This run uses the ASAP7 PDK with modified .lib files. The gates' delay, capacitance and power values were changed, so the results differ from those of the original ASAP7. The other PDK files (.lef, .gds, wire RC) are unchanged.

`src/rtl/stim_trace_unit.sv`:
```
// Stimulus generator and change tracer for a processor-style DUT, with a FWFT trace FIFO.
// Optional build macro TRACE_FILTER_EN adds cfg_mask to restrict which bits count as a change.
//
// state  | meaning
// IDLE   | after reset, waiting for start
// RUN    | driving stimulus, tracing dut_out, counting cycles
// DONE   | run ended by timeout or stop; trace still readable
module stim_trace_unit #(
   parameter int DATA_W  = 32,
   parameter int TS_W    = 32,
   parameter int DEPTH   = 16,
   parameter int TIMEOUT = 3000
) (
   input  logic                     clk,
   input  logic                     rst,
   input  logic                     start,
   input  logic                     stop,
   input  logic [1:0]               cfg_mode,
   input  logic [DATA_W-1:0]        cfg_const,
`ifdef TRACE_FILTER_EN
   input  logic [DATA_W-1:0]        cfg_mask,
`endif
   output logic [DATA_W-1:0]        stim_out,
   input  logic [DATA_W-1:0]        dut_out,
   output logic                     trace_valid,
   output logic [DATA_W-1:0]        trace_data,
   output logic [TS_W-1:0]          trace_ts,
   input  logic                     trace_rd,
   output logic [$clog2(DEPTH):0]   trace_count,
   output logic                     overflow,
   output logic                     running,
   output logic                     done
);

   localparam int AW = $clog2(DEPTH);
   localparam int CW = AW + 1;
   localparam int EW = TS_W + DATA_W;
   localparam logic [1:0] S_IDLE = 2'd0;
   localparam logic [1:0] S_RUN  = 2'd1;
   localparam logic [1:0] S_DONE = 2'd2;
   localparam logic [31:0] LFSR_MASK = 32'h8020_0003;
   localparam bit HAS_TIMEOUT = (TIMEOUT != 0);
   localparam logic [TS_W-1:0] TS_LAST = TS_W'((TIMEOUT == 0) ? 0 : TIMEOUT - 1);

   logic [1:0]        state;
   logic [TS_W-1:0]   ts;
   logic [31:0]       lfsr;
   logic              first;
   logic [DATA_W-1:0] prev;
   logic [EW-1:0]     mem [DEPTH];
   logic [AW-1:0]     wr_ptr;
   logic [AW-1:0]     rd_ptr;
   logic [CW-1:0]     count;

   logic              run_edge;
   logic              start_edge;
   logic              last;
   logic              step;
   logic              changed;
   logic              push_req;
   logic              push;
   logic              pop;
   logic              full;
   logic [TS_W-1:0]   ts_nxt;
   logic [31:0]       lfsr_nxt;
   logic [DATA_W-1:0] stim_nxt;

   assign run_edge   = (state == S_RUN);
   assign start_edge = start && (state != S_RUN);
   assign last       = run_edge && (stop || (HAS_TIMEOUT && (ts == TS_LAST)));
   assign step       = run_edge && !last;

`ifdef TRACE_FILTER_EN
   assign changed = ((dut_out ^ prev) & cfg_mask) != '0;
`else
   assign changed = (dut_out != prev);
`endif

   assign full     = (count == CW'(DEPTH));
   assign pop      = trace_rd && (count != '0);
   assign push_req = run_edge && (first || changed);
   // A full FIFO still accepts a push when the head leaves on the same edge.
   assign push     = push_req && (!full || pop);

   assign ts_nxt   = start_edge ? '0 : ts + TS_W'(1);
   assign lfsr_nxt = start_edge ? 32'h1
                   : ({1'b0, lfsr[31:1]} ^ (lfsr[0] ? LFSR_MASK : 32'h0));

   always_comb begin
      stim_nxt = stim_out;
      case (cfg_mode)
         2'd0:    stim_nxt = DATA_W'(ts_nxt);
         2'd1:    stim_nxt = DATA_W'(lfsr_nxt);
         2'd2:    stim_nxt = cfg_const;
         default: stim_nxt = stim_out;
      endcase
   end

   always_ff @(posedge clk) begin
      if (rst) begin
         state    <= S_IDLE;
         ts       <= '0;
         lfsr     <= 32'h1;
         stim_out <= '0;
         first    <= 1'b0;
         prev     <= '0;
         running  <= 1'b0;
         done     <= 1'b0;
         overflow <= 1'b0;
         wr_ptr   <= '0;
         rd_ptr   <= '0;
         count    <= '0;
      end else begin
         if (start_edge) begin
            state   <= S_RUN;
            running <= 1'b1;
            done    <= 1'b0;
            first   <= 1'b1;
         end else if (last) begin
            state   <= S_DONE;
            running <= 1'b0;
            done    <= 1'b1;
         end

         if (start_edge || run_edge) ts <= ts_nxt;
         // The exit edge leaves stim_out alone so it holds through DONE.
         if (start_edge || step) begin
            lfsr     <= lfsr_nxt;
            stim_out <= stim_nxt;
         end
         if (run_edge) begin
            first <= 1'b0;
            prev  <= dut_out;
         end

         if (start_edge) begin
            wr_ptr   <= '0;
            rd_ptr   <= '0;
            count    <= '0;
            overflow <= 1'b0;
         end else begin
            if (push) wr_ptr <= wr_ptr + AW'(1);
            if (pop)  rd_ptr <= rd_ptr + AW'(1);
            if (push && !pop)      count <= count + CW'(1);
            else if (pop && !push) count <= count - CW'(1);
            if (push_req && full && !pop) overflow <= 1'b1;
         end
      end
   end

   always_ff @(posedge clk) begin
      if (push) mem[wr_ptr] <= {ts, dut_out};
   end

   assign trace_valid = (count != '0);
   assign trace_count = count;
   assign trace_data  = trace_valid ? mem[rd_ptr][DATA_W-1:0] : '0;
   assign trace_ts    = trace_valid ? mem[rd_ptr][EW-1:DATA_W] : '0;

endmodule

```
`config.mk`:
```
export PLATFORM = asap7
export DESIGN_NAME = stim_trace_unit
export DESIGN_NICKNAME = d
export VERILOG_FILES = /design/src/rtl/stim_trace_unit.sv
export SDC_FILE = /design/constraint.sdc
export NUM_CORES = 1
export LEC_CHECK = 0
export BUFFER_PORTS_ARGS = -buffer_cell BUFx4_ASAP7_75t_R
export CAP_MARGIN = 20
export CELL_PAD_IN_SITES_DETAIL_PLACEMENT = 1
export CELL_PAD_IN_SITES_GLOBAL_PLACEMENT = 2
export CORE_ASPECT_RATIO = 2
export CORE_MARGIN = 1
export CORE_UTILIZATION = 35
export CORNER = TC
export CTS_CLUSTER_SIZE = 20
export DETAILED_ROUTE_END_ITERATION = 12
export HOLD_SLACK_MARGIN = 8.0
export PLACE_DENSITY = 0.67
export SLEW_MARGIN = 15
export SYNTH_ARGS = -nofsm -noshare
export SYNTH_HDL_FRONTEND = slang
export SYNTH_SLANG_ARGS = --single-unit
export TC_NLDM_LIB_FILES = /design/modified/asap7sc7p5t_AO_RVT_TT_nldm_211120.lib /design/modified/asap7sc7p5t_INVBUF_RVT_TT_nldm_220122.lib /design/modified/asap7sc7p5t_OA_RVT_TT_nldm_211120.lib /design/modified/asap7sc7p5t_SIMPLE_RVT_TT_nldm_211120.lib /design/modified/asap7sc7p5t_SEQ_RVT_TT_nldm_220123.lib
```
`constraint.sdc`:
```
# times in ps, capacitances in fF
create_clock -name clk -period 1110 [get_ports clk]
set_input_delay 277.5 -clock clk [delete_from_list [all_inputs] [get_ports clk]]
set_output_delay 277.5 -clock clk [all_outputs]
set_load 1 [all_outputs]
```
`asap7_excerpts/config.mk`:
```
# Some lines of asap7/config.mk
# The design's config.mk overrides what is set with ?=.
export DONT_USE_CELLS          = *x1p*_ASAP7* *xp*_ASAP7*
export DONT_USE_CELLS          += SDF* ICG*
export PLACE_DENSITY ?= 0.60
export MIN_ROUTING_LAYER       ?= M2
export MIN_CLK_ROUTING_LAYER   ?= M4
export MAX_ROUTING_LAYER       ?= M7
```
`asap7_excerpts/tech.lef`:
```
# Some lines of asap7/lef/asap7_tech_1x_201209.lef
LAYER M2
  TYPE ROUTING ;
  DIRECTION HORIZONTAL ;
  WIDTH 0.018 ;
  PITCH 0.045 0.036 ;
END M2
LAYER M3
  TYPE ROUTING ;
  DIRECTION VERTICAL ;
  PITCH 0.036 ;
  WIDTH 0.018 ;
END M3
LAYER M4
  TYPE ROUTING ;
  DIRECTION HORIZONTAL ;
  PITCH 0.048 ;
  WIDTH 0.024 ;
END M4
LAYER M5
  TYPE ROUTING ;
  DIRECTION VERTICAL ;
  PITCH 0.048 ;
  WIDTH 0.024 ;
END M5
LAYER M6
  TYPE ROUTING ;
  DIRECTION HORIZONTAL ;
  PITCH 0.064 ;
  WIDTH 0.032 ;
END M6
LAYER M7
  TYPE ROUTING ;
  DIRECTION VERTICAL ;
  PITCH 0.064 ;
  WIDTH 0.032 ;
  TYPE ROUTING ;
  DIRECTION VERTICAL ;
END M7
# Some lines of asap7/lef/asap7sc7p5t_28_R_1x_220121a.lef
SITE asap7sc7p5t
  CLASS CORE ;
  SIZE 0.054 BY 0.270 ;
END asap7sc7p5t
```
`asap7_excerpts/setRC.tcl`:
```
# Some lines of asap7/setRC.tcl
# Resistance in kohm and capacitance in fF, per um of wire. Final timing uses extracted values instead.
set_layer_rc -layer M2 -resistance 4.62311E-02 -capacitance 1.84542E-01
set_layer_rc -layer M3 -resistance 3.63251E-02 -capacitance 1.53955E-01
set_layer_rc -layer M4 -resistance 2.03083E-02 -capacitance 1.89434E-01
set_layer_rc -layer M5 -resistance 1.93005E-02 -capacitance 1.71593E-01
set_layer_rc -layer M6 -resistance 1.18619E-02 -capacitance 1.76146E-01
set_layer_rc -layer M7 -resistance 1.25311E-02 -capacitance 1.47030E-01
set_wire_rc -signal -resistance 3.23151E-02 -capacitance 1.73323E-01
set_wire_rc -clock -resistance 5.13971E-02 -capacitance 1.44549E-01
```
`asap7_excerpts/modified/cells.lib`:
```
/* modified .lib (not the original values) */
/* Excerpt of the modified library that the flow read. Cells: for some kinds of gate, the type with
   the most total area after synthesis of the first run. It also covers part of the worst setup path
   after synthesis of the first run. Some of that path's arcs have their delay table, with only the
   index points near the path's slews and loads. Where several tables fit an arc's edges, the
   slowest sets its delay; tables that set no delay on this path are left out. The other tables are
   samples, cut to their first index points. All files have the units and conditions of the first.
   Everything else is left out. */
/* /design/modified/asap7sc7p5t_AO_RVT_TT_nldm_211120.lib (modified) */
library (asap7sc7p5t_AO_RVT_TT_nldm_211120) {
  delay_model : table_lookup;
  capacitive_load_unit (1,ff);
  leakage_power_unit : "1pW";
  time_unit : "1ps";
  voltage_unit : "1V";
  nom_voltage : 0.7;
  lu_table_template (delay_template_7x7_x1) {
    variable_1 : input_net_transition;
    variable_2 : total_output_net_capacitance;
  }
  cell (AO21x1_ASAP7_75t_R) {
    area : 0.08748;
    leakage_power () {
      value : 98.2797;
    }
    pin (Y) {
      direction : output;
      function : "(A1 * A2) + (B)";
      timing () {
        related_pin : "B";
        timing_sense : positive_unate;
        timing_type : combinational;
        when : "(!A1 * A2)";
        cell_fall (delay_template_7x7_x1) {
          index_1 ("10, 20, 40, 80");
          index_2 ("0.72, 1.44");
          values ( \
            "34.6317, 39.4225", \
            "38.6493, 43.4083", \
            "45.4385, 50.3579", \
            "55.1839, 60.3315" \
          );
        }
      }
    }
    pin (A1) {
      direction : input;
      capacitance : 0.778435;
    }
    pin (A2) {
      direction : input;
      capacitance : 0.798028;
    }
    pin (B) {
      direction : input;
      capacitance : 0.799032;
    }
  }
}
/* /design/modified/asap7sc7p5t_INVBUF_RVT_TT_nldm_220122.lib (modified) */
library (asap7sc7p5t_INVBUF_RVT_TT_nldm_211120) {
  lu_table_template (delay_template_7x7_x1) {
    variable_1 : input_net_transition;
    variable_2 : total_output_net_capacitance;
  }
  cell (BUFx12f_ASAP7_75t_R) {
    area : 0.26244;
    pin (Y) {
      direction : output;
      function : "A";
      timing () {
        related_pin : "A";
        timing_sense : positive_unate;
        timing_type : combinational;
        cell_fall (delay_template_7x7_x1) {
          index_1 ("20, 40");
          index_2 ("11.52, 23.04, 46.08");
          values ( \
            "34.5322, 40.1908, 50.2583", \
            "43.2359, 49.0509, 59.2184" \
          );
        }
      }
    }
    pin (A) {
      direction : input;
      capacitance : 3.37375;
    }
  }
  cell (BUFx2_ASAP7_75t_R) {
    area : 0.0729;
    leakage_power () {
      value : 125.512;
    }
    pin (Y) {
      direction : output;
      function : "A";
    }
    pin (A) {
      direction : input;
      capacitance : 0.769362;
    }
  }
  cell (INVx1_ASAP7_75t_R) {
    area : 0.04374;
    leakage_power () {
      value : 39.9039;
    }
    pin (Y) {
      direction : output;
      function : "!A";
      timing () {
        related_pin : "A";
        timing_sense : negative_unate;
        timing_type : combinational;
        cell_fall (delay_template_7x7_x1) {
          index_1 ("40, 80, 160, 320");
          index_2 ("0.72, 1.44, 2.88, 5.76");
          values ( \
            "14.994, 20.1395, 27.779, 39.6054", \
            "19.614, 26.8012, 37.5122, 53.271", \
            "25.4459, 35.3, 50.133, 72.013", \
            "32.3264, 45.7638, 66.2012, 96.421" \
          );
        }
      }
    }
    pin (A) {
      direction : input;
      capacitance : 0.750113;
    }
  }
}
/* /design/modified/asap7sc7p5t_OA_RVT_TT_nldm_211120.lib (modified) */
library (asap7sc7p5t_OA_RVT_TT_nldm_211120) {
  lu_table_template (delay_template_7x7_x1) {
    variable_1 : input_net_transition;
    variable_2 : total_output_net_capacitance;
  }
  power_lut_template (power_template_7x7_x1) {
    variable_1 : input_transition_time;
    variable_2 : total_output_net_capacitance;
  }
  cell (OA211x2_ASAP7_75t_R) {
    area : 0.11664;
    pin (Y) {
      direction : output;
      function : "(A1 * B * C) + (A2 * B * C)";
      timing () {
        related_pin : "B";
        timing_sense : positive_unate;
        timing_type : combinational;
        when : "(A1 * A2 * C)";
        cell_fall (delay_template_7x7_x1) {
          index_1 ("10, 20");
          index_2 ("1.44, 2.88, 5.76");
          values ( \
            "48.9911, 54.3679, 62.8668", \
            "53.3806, 58.7315, 67.288" \
          );
        }
      }
    }
    pin (A1) {
      direction : input;
      capacitance : 0.751662;
    }
    pin (A2) {
      direction : input;
      capacitance : 0.796038;
    }
    pin (B) {
      direction : input;
      capacitance : 0.60647;
    }
    pin (C) {
      direction : input;
      capacitance : 0.622859;
    }
  }
  cell (OA21x2_ASAP7_75t_R) {
    area : 0.10206;
    leakage_power () {
      value : 211.608;
    }
    pin (Y) {
      direction : output;
      function : "(A1 * B) + (A2 * B)";
      internal_power () {
        related_pin : "B";
        when : "(!A1 * A2)";
        rise_power (power_template_7x7_x1) {
          index_1 ("5, 10");
          index_2 ("1.44, 2.88");
          values ( \
            "0.180214, 0.188922", \
            "0.176372, 0.184818" \
          );
        }
      }
    }
    pin (A1) {
      direction : input;
      capacitance : 0.854213;
    }
    pin (A2) {
      direction : input;
      capacitance : 0.900732;
    }
    pin (B) {
      direction : input;
      capacitance : 0.881887;
    }
  }
}
/* /design/modified/asap7sc7p5t_SIMPLE_RVT_TT_nldm_211120.lib (modified) */
library (asap7sc7p5t_SIMPLE_RVT_TT_nldm_211120) {
  lu_table_template (delay_template_7x7_x1) {
    variable_1 : input_net_transition;
    variable_2 : total_output_net_capacitance;
  }
  power_lut_template (power_template_7x7_x1) {
    variable_1 : input_transition_time;
    variable_2 : total_output_net_capacitance;
  }
  cell (AND2x2_ASAP7_75t_R) {
    area : 0.08748;
    leakage_power () {
      value : 154.28;
    }
    pin (Y) {
      direction : output;
      function : "(A * B)";
      timing () {
        related_pin : "A";
        timing_sense : positive_unate;
        timing_type : combinational;
        cell_rise (delay_template_7x7_x1) {
          index_1 ("5, 10, 20");
          index_2 ("1.44, 2.88, 5.76");
          values ( \
            "21.9762, 26.0286, 33.0692", \
            "23.3461, 27.3862, 34.454", \
            "25.9569, 29.9901, 37.0399" \
          );
        }
      }
    }
    pin (A) {
      direction : input;
      capacitance : 0.66699;
    }
    pin (B) {
      direction : input;
      capacitance : 0.726324;
    }
  }
  cell (FAx1_ASAP7_75t_R) {
    area : 0.20412;
    leakage_power () {
      value : 263.114;
    }
    pin (CON) {
      direction : output;
      function : "(!A * !B) + (!A * !CI) + (!B * !CI)";
      timing () {
        related_pin : "B";
        timing_sense : negative_unate;
        timing_type : combinational;
        when : "(A * !CI)";
        cell_fall (delay_template_7x7_x1) {
          index_1 ("40, 80, 160");
          index_2 ("1.44, 2.88, 5.76");
          values ( \
            "42.541, 54.2963, 77.1374", \
            "55.6487, 70.8302, 95.7986", \
            "72.6296, 93.1203, 125.687" \
          );
        }
      }
    }
    pin (SN) {
      direction : output;
      function : "(A * B * !CI) + (A * !B * CI) + (!A * B * CI) + (!A * !B * !CI)";
    }
    pin (A) {
      direction : input;
      capacitance : 1.88177;
    }
    pin (B) {
      direction : input;
      capacitance : 2.05661;
    }
    pin (CI) {
      direction : input;
      capacitance : 1.53929;
    }
  }
  cell (NAND2x1_ASAP7_75t_R) {
    area : 0.08748;
    leakage_power () {
      value : 95.7973;
    }
    pin (Y) {
      direction : output;
      function : "(!A) + (!B)";
      internal_power () {
        related_pin : "B";
        rise_power (power_template_7x7_x1) {
          index_1 ("5, 10, 20");
          index_2 ("0.72, 1.44, 2.88");
          values ( \
            "0.14736, 0.153222, 0.15797", \
            "0.141563, 0.146156, 0.151468", \
            "0.135828, 0.139322, 0.144616" \
          );
        }
      }
    }
    pin (A) {
      direction : input;
      capacitance : 1.0793;
    }
    pin (B) {
      direction : input;
      capacitance : 1.07946;
    }
  }
  cell (NAND3x1_ASAP7_75t_R) {
    area : 0.16038;
    pin (Y) {
      direction : output;
      function : "(!A) + (!B) + (!C)";
      timing () {
        related_pin : "C";
        timing_sense : negative_unate;
        timing_type : combinational;
        cell_rise (delay_template_7x7_x1) {
          index_1 ("20, 40");
          index_2 ("2.88, 5.76, 11.52");
          values ( \
            "41.5132, 58.423, 91.5998", \
            "52.4221, 69.41, 102.533" \
          );
        }
      }
    }
    pin (A) {
      direction : input;
      capacitance : 1.41;
    }
    pin (B) {
      direction : input;
      capacitance : 1.37376;
    }
    pin (C) {
      direction : input;
      capacitance : 1.31672;
    }
  }
  cell (NOR2x1_ASAP7_75t_R) {
    area : 0.08748;
    leakage_power () {
      value : 100.117;
    }
    pin (Y) {
      direction : output;
      function : "(!A * !B)";
      timing () {
        related_pin : "A";
        timing_sense : negative_unate;
        timing_type : combinational;
        cell_rise (delay_template_7x7_x1) {
          index_1 ("5, 10");
          index_2 ("0.72, 1.44");
          values ( \
            "14.7189, 19.1684", \
            "17.1035, 21.5881" \
          );
        }
      }
    }
    pin (A) {
      direction : input;
      capacitance : 1.02139;
    }
    pin (B) {
      direction : input;
      capacitance : 1.03752;
    }
  }
  cell (OR3x1_ASAP7_75t_R) {
    area : 0.08748;
    leakage_power () {
      value : 154.107;
    }
    pin (Y) {
      direction : output;
      function : "(A) + (B) + (C)";
    }
    pin (A) {
      direction : input;
      capacitance : 0.709811;
    }
    pin (B) {
      direction : input;
      capacitance : 0.663674;
    }
    pin (C) {
      direction : input;
      capacitance : 0.664018;
    }
  }
  cell (OR4x2_ASAP7_75t_R) {
    area : 0.11664;
    pin (Y) {
      direction : output;
      function : "(A) + (B) + (C) + (D)";
      timing () {
        related_pin : "C";
        timing_sense : positive_unate;
        timing_type : combinational;
        cell_fall (delay_template_7x7_x1) {
          index_1 ("10, 20");
          index_2 ("2.88, 5.76");
          values ( \
            "71.2903, 81.7184", \
            "74.0923, 84.5561" \
          );
        }
      }
    }
    pin (A) {
      direction : input;
      capacitance : 0.713102;
    }
    pin (B) {
      direction : input;
      capacitance : 0.661892;
    }
    pin (C) {
      direction : input;
      capacitance : 0.657989;
    }
    pin (D) {
      direction : input;
      capacitance : 0.678886;
    }
  }
  cell (XNOR2x2_ASAP7_75t_R) {
    area : 0.16038;
    leakage_power () {
      value : 201.056;
    }
    pin (Y) {
      direction : output;
      function : "(A * B) + (!A * !B)";
      timing () {
        related_pin : "A";
        timing_sense : negative_unate;
        timing_type : combinational;
        when : "!B";
        cell_fall (delay_template_7x7_x1) {
          index_1 ("10, 20, 40, 80");
          index_2 ("1.44, 2.88, 5.76");
          values ( \
            "46.4174, 51.174, 58.9321", \
            "50.4864, 55.2229, 62.9885", \
            "56.5924, 61.3352, 69.1108", \
            "65.14, 69.8649, 77.6218" \
          );
        }
      }
    }
    pin (A) {
      direction : input;
      capacitance : 1.04074;
    }
    pin (B) {
      direction : input;
      capacitance : 1.00617;
    }
  }
}
/* /design/modified/asap7sc7p5t_SEQ_RVT_TT_nldm_220123.lib (modified) */
library (asap7sc7p5t_SEQ_RVT_TT_nldm_220123) {
  lu_table_template (delay_template_7x7) {
    variable_1 : input_net_transition;
    variable_2 : total_output_net_capacitance;
  }
  power_lut_template (passive_power_template_7x1) {
    variable_1 : input_transition_time;
  }
  cell (DFFHQNx1_ASAP7_75t_R) {
    area : 0.2916;
    leakage_power () {
      value : 195.276;
    }
    pin (QN) {
      direction : output;
      function : "IQN";
      timing () {
        related_pin : "CLK";
        timing_sense : non_unate;
        timing_type : rising_edge;
        cell_rise (delay_template_7x7) {
          index_1 ("5, 10, 20");
          index_2 ("0.72, 1.44, 2.88");
          values ( \
            "56.2627, 62.1102, 71.6339", \
            "58.3336, 64.1876, 73.7134", \
            "62.2435, 68.0993, 77.6239" \
          );
        }
      }
    }
    pin (CLK) {
      direction : input;
      capacitance : 0.598167;
      internal_power () {
        when : "(!D * !QN)";
        fall_power (passive_power_template_7x1) {
          index_1 ("5, 10");
          values ( \
            "0.786157, 0.781455" \
          );
        }
      }
    }
    pin (D) {
      direction : input;
      capacitance : 0.704116;
    }
    ff (IQN,IQNN) {
      clocked_on : "CLK";
      next_state : "!D";
    }
  }
}
```
The following results are with the modified .lib, not the original.
# Yosys cells after proc, flatten, opt, wreduce, memory -nomap -nowiden
# Memories as Yosys holds them, arrays and structs flattened. A register that Yosys moved wholly into a read port is not among the register bits.
# Index checks and enable logic that the tools add are counted.
# word_totals
reg_bits	146
mem_bits_rw	1024
output_inout_bits	105
mem_count	1
# mem_list
memory	words	width	read_ports	rd_clocked_by_memory_dff	write_ports	line_no	text
mem	16	64	1	1	1	50	logic [EW-1:0] mem [DEPTH];
# classes
n_addsub	5
n_eq_ne	7
n_mux	16
bitwise	1
n_reduce_logical	27
# ops
op	count
2-to-1 mux 32 bit	5
case mux 32 bit (3 select lines)	1
adder 32 x 1 -> 32 bit, second input constant	1
equality test 32 x 12 -> 1 bit, second input constant	1
inequality test 32 bit	1
XOR 31 x 32 -> 32 bit	1
logical AND 1 bit	10
2-to-1 mux 5 bit	2
adder 4 x 1 -> 4 bit, second input constant	2
2-to-1 mux 4 bit	2
2-to-1 mux 1 bit	6
adder 5 x 1 -> 5 bit, second input constant	1
equality test 5 bit, second input constant	1
logical OR 1 bit	5
nonzero test 5 bit	1
subtractor 5 x 1 -> 5 bit, second input constant	1
equality test 2 x 1 -> 1 bit, second input constant	2
zero test 1 bit	4
nonzero test 2 bit	2
OR reduction 2 bit	2
nonzero test 3 bit	1
equality test 2 bit, second input constant	1
zero test 2 bit	1
inequality test 2 x 1 -> 1 bit, second input constant	1
AND reduction 2 bit	1

# Logic depth before layout (Yosys ltp)
# Gate-level depths: netlist of the first run.
# depth
depth_word	8
depth_mapped	15

# Worst setup path after synthesis of the first run
# OpenSTA, ideal clock, no wires.
# synth_timing
kind	input to register
from	input dut_out[7]
to	register count[2] (netlist: trace_count[2])
arrival_ps	1016.3
required_ps	1100.4
path_slack_ps	84.0
cell_stages	14
n_path_buf	3
cell_sequence	BUFx3 > XNOR2x2 > OR4x1 > OR3x1 > OR4x2 > BUFx12f > BUFx12f > NAND3x1 > INVx1 > FAx1 > FAx1 > INVx1 > AO21x1 > OA211x2
# synth_via
elab_chain_len	7
# synth_lines
item	line_no	text
start, declared	24	input logic [DATA_W-1:0] dut_out,
inequality test 32 bit *	76	assign changed = (dut_out != prev);
logical OR 1 bit *	81	assign push_req = run_edge && (first || changed);
logical AND 1 bit *	81	
logical AND 1 bit *	83	assign push = push_req && (!full || pop);
zero test 1 bit	145	else if (pop && !push) count <= count - CW'(1);
logical AND 1 bit	145	
nonzero test 2 bit (no line)	--	
end signal, assigned	144	if (push && !pop) count <= count + CW'(1);
end signal, assigned	145	
end, declared	53	logic [CW-1:0] count;
# Mark *: on every way between the ends. The rest lies on a longest branch, timed or not.
# A chain may end at the register's enable or synchronous reset.

# Cells and area after synthesis of the first run, for the excerpt's cell types
# synth_cell_usage
cell	count	total_area_um2
DFFHQNx1	1173	342.047
NAND2x1	1262	110.400
OA21x2	998	101.856
OA211x2	600	69.984
BUFx2	467	34.044
AND2x2	277	24.232
INVx1	494	21.608
OR3x1	222	19.421
AO21x1	210	18.371
XNOR2x2	35	5.613
BUFx12f	8	2.100
NOR2x1	24	2.100
FAx1	2	0.408
OR4x2	2	0.233
NAND3x1	1	0.160
other types (27)	642	75.160
total	6417	827.736

# Worst setup path after synthesis of the first run, arc by arc
# OpenSTA, ideal clock, no wires.
# synth_launch
kind	input to register
input_arrival_ps	277.5
# synth_arcs
cell	pins	edges	input_transition_ps	fanout	output_load_fF	arc_delay_ps
BUFx3	A to Y	rise to rise	0.0	9	7.47	32.5
XNOR2x2	A to Y	rise to fall	37.3	1	0.68	53.3
OR4x1	D to Y	fall to fall	12.6	1	0.66	53.4
OR3x1	C to Y	fall to fall	19.2	1	0.66	43.3
OR4x2	C to Y	fall to fall	16.3	1	3.37	74.8
BUFx12f	A to Y	fall to fall	34.3	9	25.69	47.7
BUFx12f	A to Y	fall to fall	31.3	10	13.90	40.6
NAND3x1	C to Y	fall to rise	20.6	7	7.22	67.2
INVx1	A to Y	rise to fall	127.0	1	1.54	32.7
FAx1	CI to CON	fall to rise	39.3	3	3.52	70.9
FAx1	B to CON	rise to fall	113.3	3	2.30	73.1
FAx1	CON to SN	fall to rise	89.3	1	0.75	41.2
INVx1	A to Y	rise to fall	73.2	1	0.80	19.6
AO21x1	B to Y	fall to fall	22.9	1	0.60	38.8
OA211x2	B to Y	fall to fall	18.0	1	0.70	49.8
# synth_path_end
arrival_ps	1016.3
required_ps	1100.4
path_slack_ps	84.0

The following results are with the modified .lib, not the original.
==> results_dict.tcl, run 1 <==
set metrics [dict create \
    htreeDepth 3 \
    ys_warn_count 1 \
    setup_viol 0 \
    gp_congestion 0.561 \
    routed_wirelength_um 24900 \
    fin_tns_setup_ps 0 \
    dpl_worst_slack_ps 31.6 \
    coreArea_um2 2360 \
    cap_viol_max_count 0 \
    syn2layout_area_growth_pct 5.57 \
    initial_core_util_pct 35.1 \
    cpPeakStageDelay_ps 124 \
    die_w_um 36.4 \
    cp_slowest_cell "DFFHQNx3" \
    yosysSeqAreaShare_pct 41.3 \
    relSlewSlack_pct 7.54 \
    critPathMaxFanout 49 \
    fin_nets 6327 \
    grt_pass1_wl_um 35000 \
    stdcell_area_um2 874 \
    fmax_ghz 0.932 \
    drv_slew 0 \
    ant_nets 0 \
    wl_m2_um 9140 \
    antennaDiodeCount 0 \
    vias_per_cell 8.28 \
    hold_violations 0 \
    first_pass_iters 5 \
    start_kind "flip-flop" \
    status "complete, no violations" \
    synth_top_area_share_pct 41.3 \
    synth_cell_type_count 42 \
    yosys.area.top_type "DFFHQNx1" \
    mostFrequentLayoutCells "NAND2x1 (1,262), DFFHQNx1 (1,168), OA21x2 (998)" \
    total_power_w 0.00388 \
    wl_per_cell_um 3.61 \
    min_from "mem[0][55]" \
    synth.avg_cell_area_um2 0.129 \
    dp_hpwl_um 15900 \
    final_util_pct 37.1 \
    clk_path_buf_depth 3 \
    arrival_ps 796 \
    layout_commonest_cell "NAND2x1" \
    required_ps 833 \
    hold_path.class "reg -> reg" \
    port_buffers 175 \
    grt_max_degree 80 \
    finClkSkew_ps 19.3 \
    cts_tree "done" \
    crit_top_cell "OA211x2" \
    wl_m4_um 973 \
    cts_buffers 68 \
    route.detailed.drc 0 \
    synth.area.top_cells "DFFHQNx1 (41%), NAND2x1 (13%), OA21x2 (12%), OA211x2 (8.5%), BUFx2 (4.1%)" \
    placed_cell_area_um2 840 \
    layout_min_cycle_time_ps 1073 \
    clk_pin_slew_ps 24 \
    die_h_um 70.8 \
    grt_pass1_vias 52400 \
    worst_slew_pin_slew_ps 296 \
    netlist_instances 6417 \
    power.density_nw_per_um2 4440 \
    root_buffer "BUFx16f" \
    clock_latency_ps 169 \
    grt_usage_pct 11.4 \
    ys_seq_elements 1173 \
    path_cells "CKINVDCx8 > BUFx6f > OA211x2 > OR3x1 > OA211x2 > OA21x2 > BUFx4" \
    criticalPathCategory "reg -> out" \
    dieArea_um2 2580 \
    gr-total-overflow 0 \
    routed-wl-m3_um 14400 \
    timing.final.crit_share_pct 96.7 \
    vias 57100 \
    rr_startpoint "prev[29]" \
    grt_setup_unrepaired "no" \
    numClockSinks 1173 \
    synth_area_um2 828 \
    p_leak_nw 965 \
    synth_nets 6490 \
    ioPinCount 176 \
    ir_drop_mv 2.08 \
    num_rows 254 \
    endpoint_kind "primary output" \
    drive_gt1_share_pct 39.2 \
    dr.first_iter.drc_count 931 \
    worst_slack_ps 37.0 \
]
==> layout make-up <==
class | count | area [µm²]
fill | 13200 | 1480
multi-input combinational | 4121 | 412
sequential | 1173 | 342
timing repair buffer | 396 | 46.9
clock buffer | 71 | 30.9
inverter | 494 | 22.0
tap | 636 | 18.5
clock inverter | 13 | 0.948
==> per-layer routing <==
| metal | GRT usage [%] | vias to the layer above | share of wire (%) |
|---|---|---|---|
| M7 | 0 | - | 0 |
| M6 | 0 | 0 | 0 |
| M5 | 1.73 | 0 | 1.9 |
| M4 | 1.20 | 223 | 3.9 |
| M3 | 27.9 | 1777 | 58 |
| M2 | 23.2 | 34100 | 37 |
| M1 | - | 21000 | - |
==> cell families (layout without fill, tap and decap cells) <==
family / count (synthesis) / after routing / share of synthesized area (%)
compound gates: 2152 / 2152 / 28.0
simple gates: 1916 / 1916 / 20.7
flops: 1173 / 1173 / 41.3
fa+ha+maj: 2 / 2 / 0.0493
buf+inv: 1123 / 974 / 8.86
xor+xnor: 51 / 51 / 0.999
==> critical path: cells and delay by family, from the launching register on <==
kind | cells | cell delay [ps]
compound gates | 3 | 187
buf+inv | 3 | 211
flops | 1 | 124
simple gates | 1 | 48
==> path summary, 6_finish.rpt <==
check / end / slack (ps) / cells after the start
setup / recovery: trace_ts[27] / 37 / 7
hold / removal: mem[0][55] / 76 / 1
setup reg to reg: trace_count[2] / 254 / 11
hold reg to reg: mem[0][55] / 76 / 1
==> synthesized netlist by cell type, drive strengths merged <==
master  number
FA           2
AND5         2
AND3        60
NAND2     1263
AOI21      153
AO221        5
AO32        13
OR5          3
BUF        629
AOI22        6
OR2         19
AO21       210
XOR2        10
OA211      600
NOR3         1
AOI211       5
OR4         18
INV        494
XNOR2       41
AND2       278
OAI21      137
OAI22        6
NOR2        24
OR3        222
NAND3       16
AO22         2
OA21       998
AO222       17
AND4        10
DFFHQN    1173
==> power breakdown <==
part           switching (W)  leakage, nW  internal (W)  total [W]
combinational       0.000347          702      0.000319   0.000668
sequential         0.0000580          216       0.00188    0.00193
clock               0.000546         47.1      0.000734    0.00128
total               0.000952          965       0.00293    0.00388
==> registers in the layout, indices dropped and copies added (netlist names), named ones only <==
register	flops
stim_out	32
ts	32
wr_ptr	4
overflow	1
prev	32
state	1
running	1
rd_ptr	4
first	1
trace_count	5
mem	1024
lfsr	32
==> through the flow <==
step / instances / hold WS (ps)
after floorplan: 6417 / 73.3
after global placement: 6808 / 74.9
after detailed placement: 6808 / 75.8
after CTS: 6898 / 75.8
after global routing: 6904 / 77.4
final: 6904 / 75.6
==> timing repair <==
action	4_1_cts	5_1_grt
endpoints found under the setup margin	51	12
cloned	0	0
gates resized for setup	7	3
hold buffers	0	0
setup buffers	6	0
Power figures use the tool's default switching activity.
==> run 2: changes to the inputs <==
- RECOVER_POWER: unset -> 25
The following results are with the modified .lib, not the original.
==> run 2 against run 1 <==
The flow now finishes with violations (capacitance limit, slew limit). Worst hold slack improved by 0.053 ps. Sequential power about the same. Cell count did not move. Via count increased by 0.21%. Final area fell by 0.27%. Critical path type is now in -> reg. Largest cell class unchanged.
==> results_dict.tcl, run 2 (synthesis gave the netlist of run 1 again) <==
set metrics [dict create \
    status "finished, violations left" \
    violations "capacitance limit, slew limit" \
    num_rows 254 \
    p_leak_nw 960 \
    fin_nets 6327 \
    largest_reg_flops 1024 \
    syn2layout_area_growth_pct 5.29 \
    drv_slew 270 \
    vias 57300 \
    fill_cells 13300 \
    rrSetupSlack_ps 100 \
    layout_min_cycle_time_ps 1099 \
    route.detailed.drc 0 \
    timing.final.crit_share_pct 99.0 \
    placed_cell_area_um2 840 \
    multiInputGateArea_um2 411 \
    clock_latency_ps 169 \
    power.share.clock_pct 33.0 \
    endpoint_kind "flip-flop" \
    grt_pass1_wl_um 35000 \
    antennaDiodeCount 0 \
    ir_drop_mv 2.08 \
    criticalPathCategory "in -> reg" \
    p_sw_w 0.000951 \
    numClockSinks 1173 \
    wl_m4_um 979 \
    internal-power_w 0.00293 \
    instances_no_fill 6904 \
    initial_core_util_pct 35.1 \
    required_ps 1252 \
    worst_slew_pin_slew_ps 552 \
    top_register "mem" \
    dr.first_iter.drc_count 928 \
    drive_gt1_share_pct 39.0 \
    cap_viol_max_count 1 \
    vias_per_cell 8.30 \
    dieArea_um2 2580 \
    gp_congestion 0.561 \
    critPathMaxFanout 65 \
    cts_buffers 68 \
    first_pass_iters 5 \
    combPwrFrac_pct 17.2 \
    total_power_w 0.00388 \
    die_h_um 70.8 \
    ant_nets 0 \
    stdcell_area_um2 871 \
    grt_setup_unrepaired "no" \
    root_buffer "BUFx16f" \
    routed_wirelength_um 25000 \
    port_buffers 175 \
    clk_pin_slew_ps 24 \
    wl_per_cell_um 3.61 \
    ctsHoldBuffers 0 \
    finClkSkew_ps 19.3 \
    cts_tree "done" \
    arrival_ps 1241 \
    hold_path.class "reg -> reg" \
    die_w_um 36.4 \
    fin_tns_setup_ps 0 \
    dp_hpwl_um 15900 \
    placed_cells 6808 \
    layout_commonest_cell "NAND2x1" \
    ioPinCount 176 \
    fmax_ghz 0.910 \
    setup_viol 0 \
    mostFrequentLayoutCells "NAND2x1 (1,262), DFFHQNx1 (1,168), OA21x2 (998)" \
    wl_m2_um 9150 \
    seqPwrFrac_pct 49.8 \
    grt_usage_pct 11.4 \
    clk_path_buf_depth 3 \
    htreeDepth 3 \
    grt_pass1_vias 52400 \
    p_sw_share_pct 24.5 \
    power.density_nw_per_um2 4450 \
    coreArea_um2 2360 \
    gr-total-overflow 0 \
    start_kind "primary input" \
    grt_max_degree 80 \
    hold_violations 0 \
    routed-wl-m3_um 14400 \
    relSlewSlack_pct -72.5 \
    ff_latch_area_um2 342 \
]
## run 2: cell count changes in the layout (fill, tap and decap cells not counted), moves of 2 or more
| cell | change |
|---|---|
| OR4x2 | -2 |
| OR4x1 | +2 |
| BUFx2 | +27 |
| BUFx4 | -2 |
| BUFx6f | -14 |
| BUFx3 | -11 |
| NAND3x2 | -8 |
| NAND3x1 | +8 |
## run 2: final timing paths
path                    start    endpoint  cells past startpoint
hold / removal     mem[8][46]  mem[8][46]                      1
setup / recovery  dut_out[24]  mem[2][49]                      9
setup reg to reg     prev[29]  mem[2][49]                      8
hold reg to reg    mem[8][46]  mem[8][46]                      1
## run 2: metrics by stage
stage | worst slack, ps | hold WS (ps) | util [%]
after floorplan | 84.0 | 73.3 | -
after global placement | 25.9 | 74.9 | 35.7
after detailed placement | 31.6 | 75.8 | 35.7
after CTS | -0.845 | 75.8 | 37.0
after global routing | 3.41 | 77.4 | 37.0
final | 11.0 | 75.6 | 37.0
## run 2: per-layer routing
metal	vias to the layer above	global-route usage, %	share of wire (%)
M1	21000	-	-
M2	34300	23.2	37
M3	1777	27.9	58
M4	215	1.20	3.9
M5	0	1.73	1.9
M6	0	0	0
M7	-	0	0
## run 2: final cells by class
class / count / share of cell area [%]
multi-input cells: 4121 / 47.2
flip-flops and latches: 1173 / 39.3
repair buffers: 396 / 5.24
clock buffers: 71 / 3.55
inverters: 494 / 2.52
well taps: 636 / 2.13
clock inverters: 13 / 0.109
## run 2: timing repair
action / 4_1_cts / 5_1_grt
endpoints found under the setup margin: 51 / 12
setup buffers: 6 / 0
resized for setup: 7 / 3
## run 2: critical path, cell delays in order
cell     delay [ps]
BUFx2            72
OAI22x1          39
OR5x1            70
OR4x1            59
OR4x1           112
BUFx2           164
NAND3x1         157
BUFx24           92
OA21x2           75
## run 2: power groups by stage
stage	clock network, W	registers [W]	logic [W]
floorplan	0	0.00200	0.000505
global placement	0	0.00201	0.000667
detailed placement	0	0.00201	0.000668
CTS	0.00129	0.00193	0.000675
global route	0.00133	0.00194	0.000696
finish	0.00128	0.00193	0.000668
==> run 3: changes to the inputs <==
--- a/config.mk
+++ b/config.mk
@@ -18,5 +18,4 @@
 export HOLD_SLACK_MARGIN = 8.0
 export PLACE_DENSITY = 0.67
-export RECOVER_POWER = 25
 export SLEW_MARGIN = 15
 export SYNTH_ARGS = -nofsm -noshare
==> constraint.sdc (replaced) <==
# times in ps, capacitances in fF
create_clock -name clk -period 1110 [get_ports clk]
set_input_delay 111 -clock clk [delete_from_list [all_inputs] [get_ports clk]]
set_output_delay 111 -clock clk [all_outputs]
set_load 1 [all_outputs]
The following results are with the modified .lib, not the original.
==> run 3 against run 2 <==
The run now ends clean. Wire length down 0.81%. Largest power group unchanged. Worst setup slack better by 68 ps. Cell count about the same.
==> results_dict.tcl, run 3 (synthesis gave the netlist of run 1 again) <==
set metrics [dict create \
    relSlewSlack_pct 17.2 \
    clk_path_buf_depth 3 \
    largest_reg_flops 1024 \
    num_rows 254 \
    port_buffers 175 \
    required_ps 999 \
    start_kind "flip-flop" \
    timing.final.crit_share_pct 92.9 \
    routed_wirelength_um 24800 \
    finClkSkew_ps 25.0 \
    numClockSinks 1173 \
    instances_no_fill 6906 \
    power.density_nw_per_um2 4480 \
    syn2layout_area_growth_pct 5.03 \
    crit_top_cell "OA211x2" \
    cts_buffers 68 \
    worst_slew_pin_slew_ps 265 \
    initial_core_util_pct 35.1 \
    vias_per_cell 8.23 \
    cts_tree "done" \
    fill_cells 13200 \
    cap_viol_max_count 0 \
    fmax_ghz 0.970 \
    topRoutingLayerUsed "M5" \
    ff_latch_area_um2 342 \
    multiInputGateArea_um2 412 \
    hold_violations 0 \
    drive_gt1_share_pct 39.2 \
    vias 56800 \
    die_w_um 36.4 \
    criticalPathCategory "reg -> out" \
    grt_pass1_vias 52300 \
    first_pass_iters 5 \
    layout_commonest_cell "NAND2x1" \
    wl_m2_um 9110 \
    drv_slew 0 \
    clk_pin_slew_ps 24 \
    grt_max_degree 94 \
    endpoint_kind "primary output" \
    wl_per_cell_um 3.58 \
    mostFrequentLayoutCells "NAND2x1 (1,262), DFFHQNx1 (1,168), OA21x2 (998)" \
    setup_viol 0 \
    p_leak_nw 950 \
    grt_setup_unrepaired "no" \
    route.detailed.drc 0 \
    hold_path.class "in -> reg" \
    gp_congestion 0.564 \
    arrival_ps 920 \
    antennaDiodeCount 0 \
    grt_usage_pct 11.2 \
    gr-total-overflow 0 \
    layout_min_cycle_time_ps 1031 \
    critPathMaxFanout 36 \
    fin_tns_setup_ps 0 \
    die_h_um 70.8 \
    ioPinCount 176 \
    path_cells "INVx4 > BUFx3 > OA211x2 > OR3x1 > OA211x2 > OA21x2 > BUFx4" \
    coreArea_um2 2360 \
    root_buffer "BUFx16f" \
    htreeDepth 3 \
    ant_nets 0 \
    clock_latency_ps 174 \
    wl_m4_um 1050 \
    grt_pass1_wl_um 34600 \
    status "complete, no violations" \
    dp_hpwl_um 16000 \
    dieArea_um2 2580 \
    top_register "mem" \
    fin_nets 6326 \
    placed_cells 6773 \
    dr.first_iter.drc_count 985 \
    ir_drop_mv 2.12 \
    cpPeakStageDelay_ps 154 \
    routed-wl-m3_um 14100 \
    cp_slowest_cell "DFFHQNx3" \
]
run 3: cell types whose count changed in the layout (fill, tap and decap cells not counted), moves of 2 or more:
cell     before  now
BUFx3       131  108
BUFx4       173  175
BUFx12        2    0
BUFx6f       39   64
NAND3x1       9    1
BUFx4f        4    0
OR4x1        18   16
BUFx24       86   76
INVx3         1    3
NAND3x2       7   15
OR4x2         0    2
BUFx2        27   42
run 3: metal layers:
metal	vias up	GRT usage [%]
M7	-	0
M6	0	0
M5	0	1.68
M4	207	1.38
M3	1829	27.4
M2	33800	23.0
M1	21000	-
run 3: metrics by stage:
step | utilization, % | power, W | hold slack [ps] | area, µm² | worst slack (ps)
after global routing | 36.9 | 0.00398 | 23.8 | 869 | 39.4
after detailed placement | 35.4 | 0.00267 | 76.2 | 833 | 142
after floorplan | - | 0.00251 | 73.3 | 828 | 251
after global placement | 35.4 | 0.00267 | 75.0 | 833 | 132
after CTS | 36.9 | 0.00392 | 8.79 | 869 | 36.3
final | 36.9 | 0.00390 | 38.9 | 869 | 78.8
run 3: path summary, 6_finish.rpt:
path	startpoint	cells past startpoint	endpoint	slack [ps]
setup / recovery	flip-flop	7	trace_ts[6]	79
hold / removal	dut_out[18]	2	mem[7][18]	39
setup reg to reg	prev[26]	10	mem[13][52]	242
hold reg to reg	mem[8][33]	1	mem[8][33]	76
run 3: repair_timing:
action / CTS / global route
gates resized for setup: 0 / 0
hold buffers: 42 / 0
endpoints found under the hold margin: 277 / 0
setup buffers: 0 / 0
run 3: final cells by class:
| cell class | count | share of cell area (%) |
|---|---|---|
| clock buffer | 74 | 3.68 |
| clock inverter | 13 | 0.0688 |
| inverter | 494 | 2.50 |
| multi-input combinational | 4121 | 47.4 |
| sequential | 1173 | 39.4 |
| tap | 636 | 2.13 |
| timing repair buffer | 395 | 4.82 |
run 3: worst max-delay path, delay by kind of cell (launching register included):
kind                   cells  cell delay, ps
AOI/OAI and AO/OA          3             212
DFF                        1             154
and+or+nand+nor            1              49
buffers and inverters      3             285
run 3: power breakdown:
group / internal [W] / total [W] / switching (W)
sequential: 0.00188 / 0.00194 / 0.0000611
clock: 0.000757 / 0.00130 / 0.000546
combinational: 0.000316 / 0.000657 / 0.000339
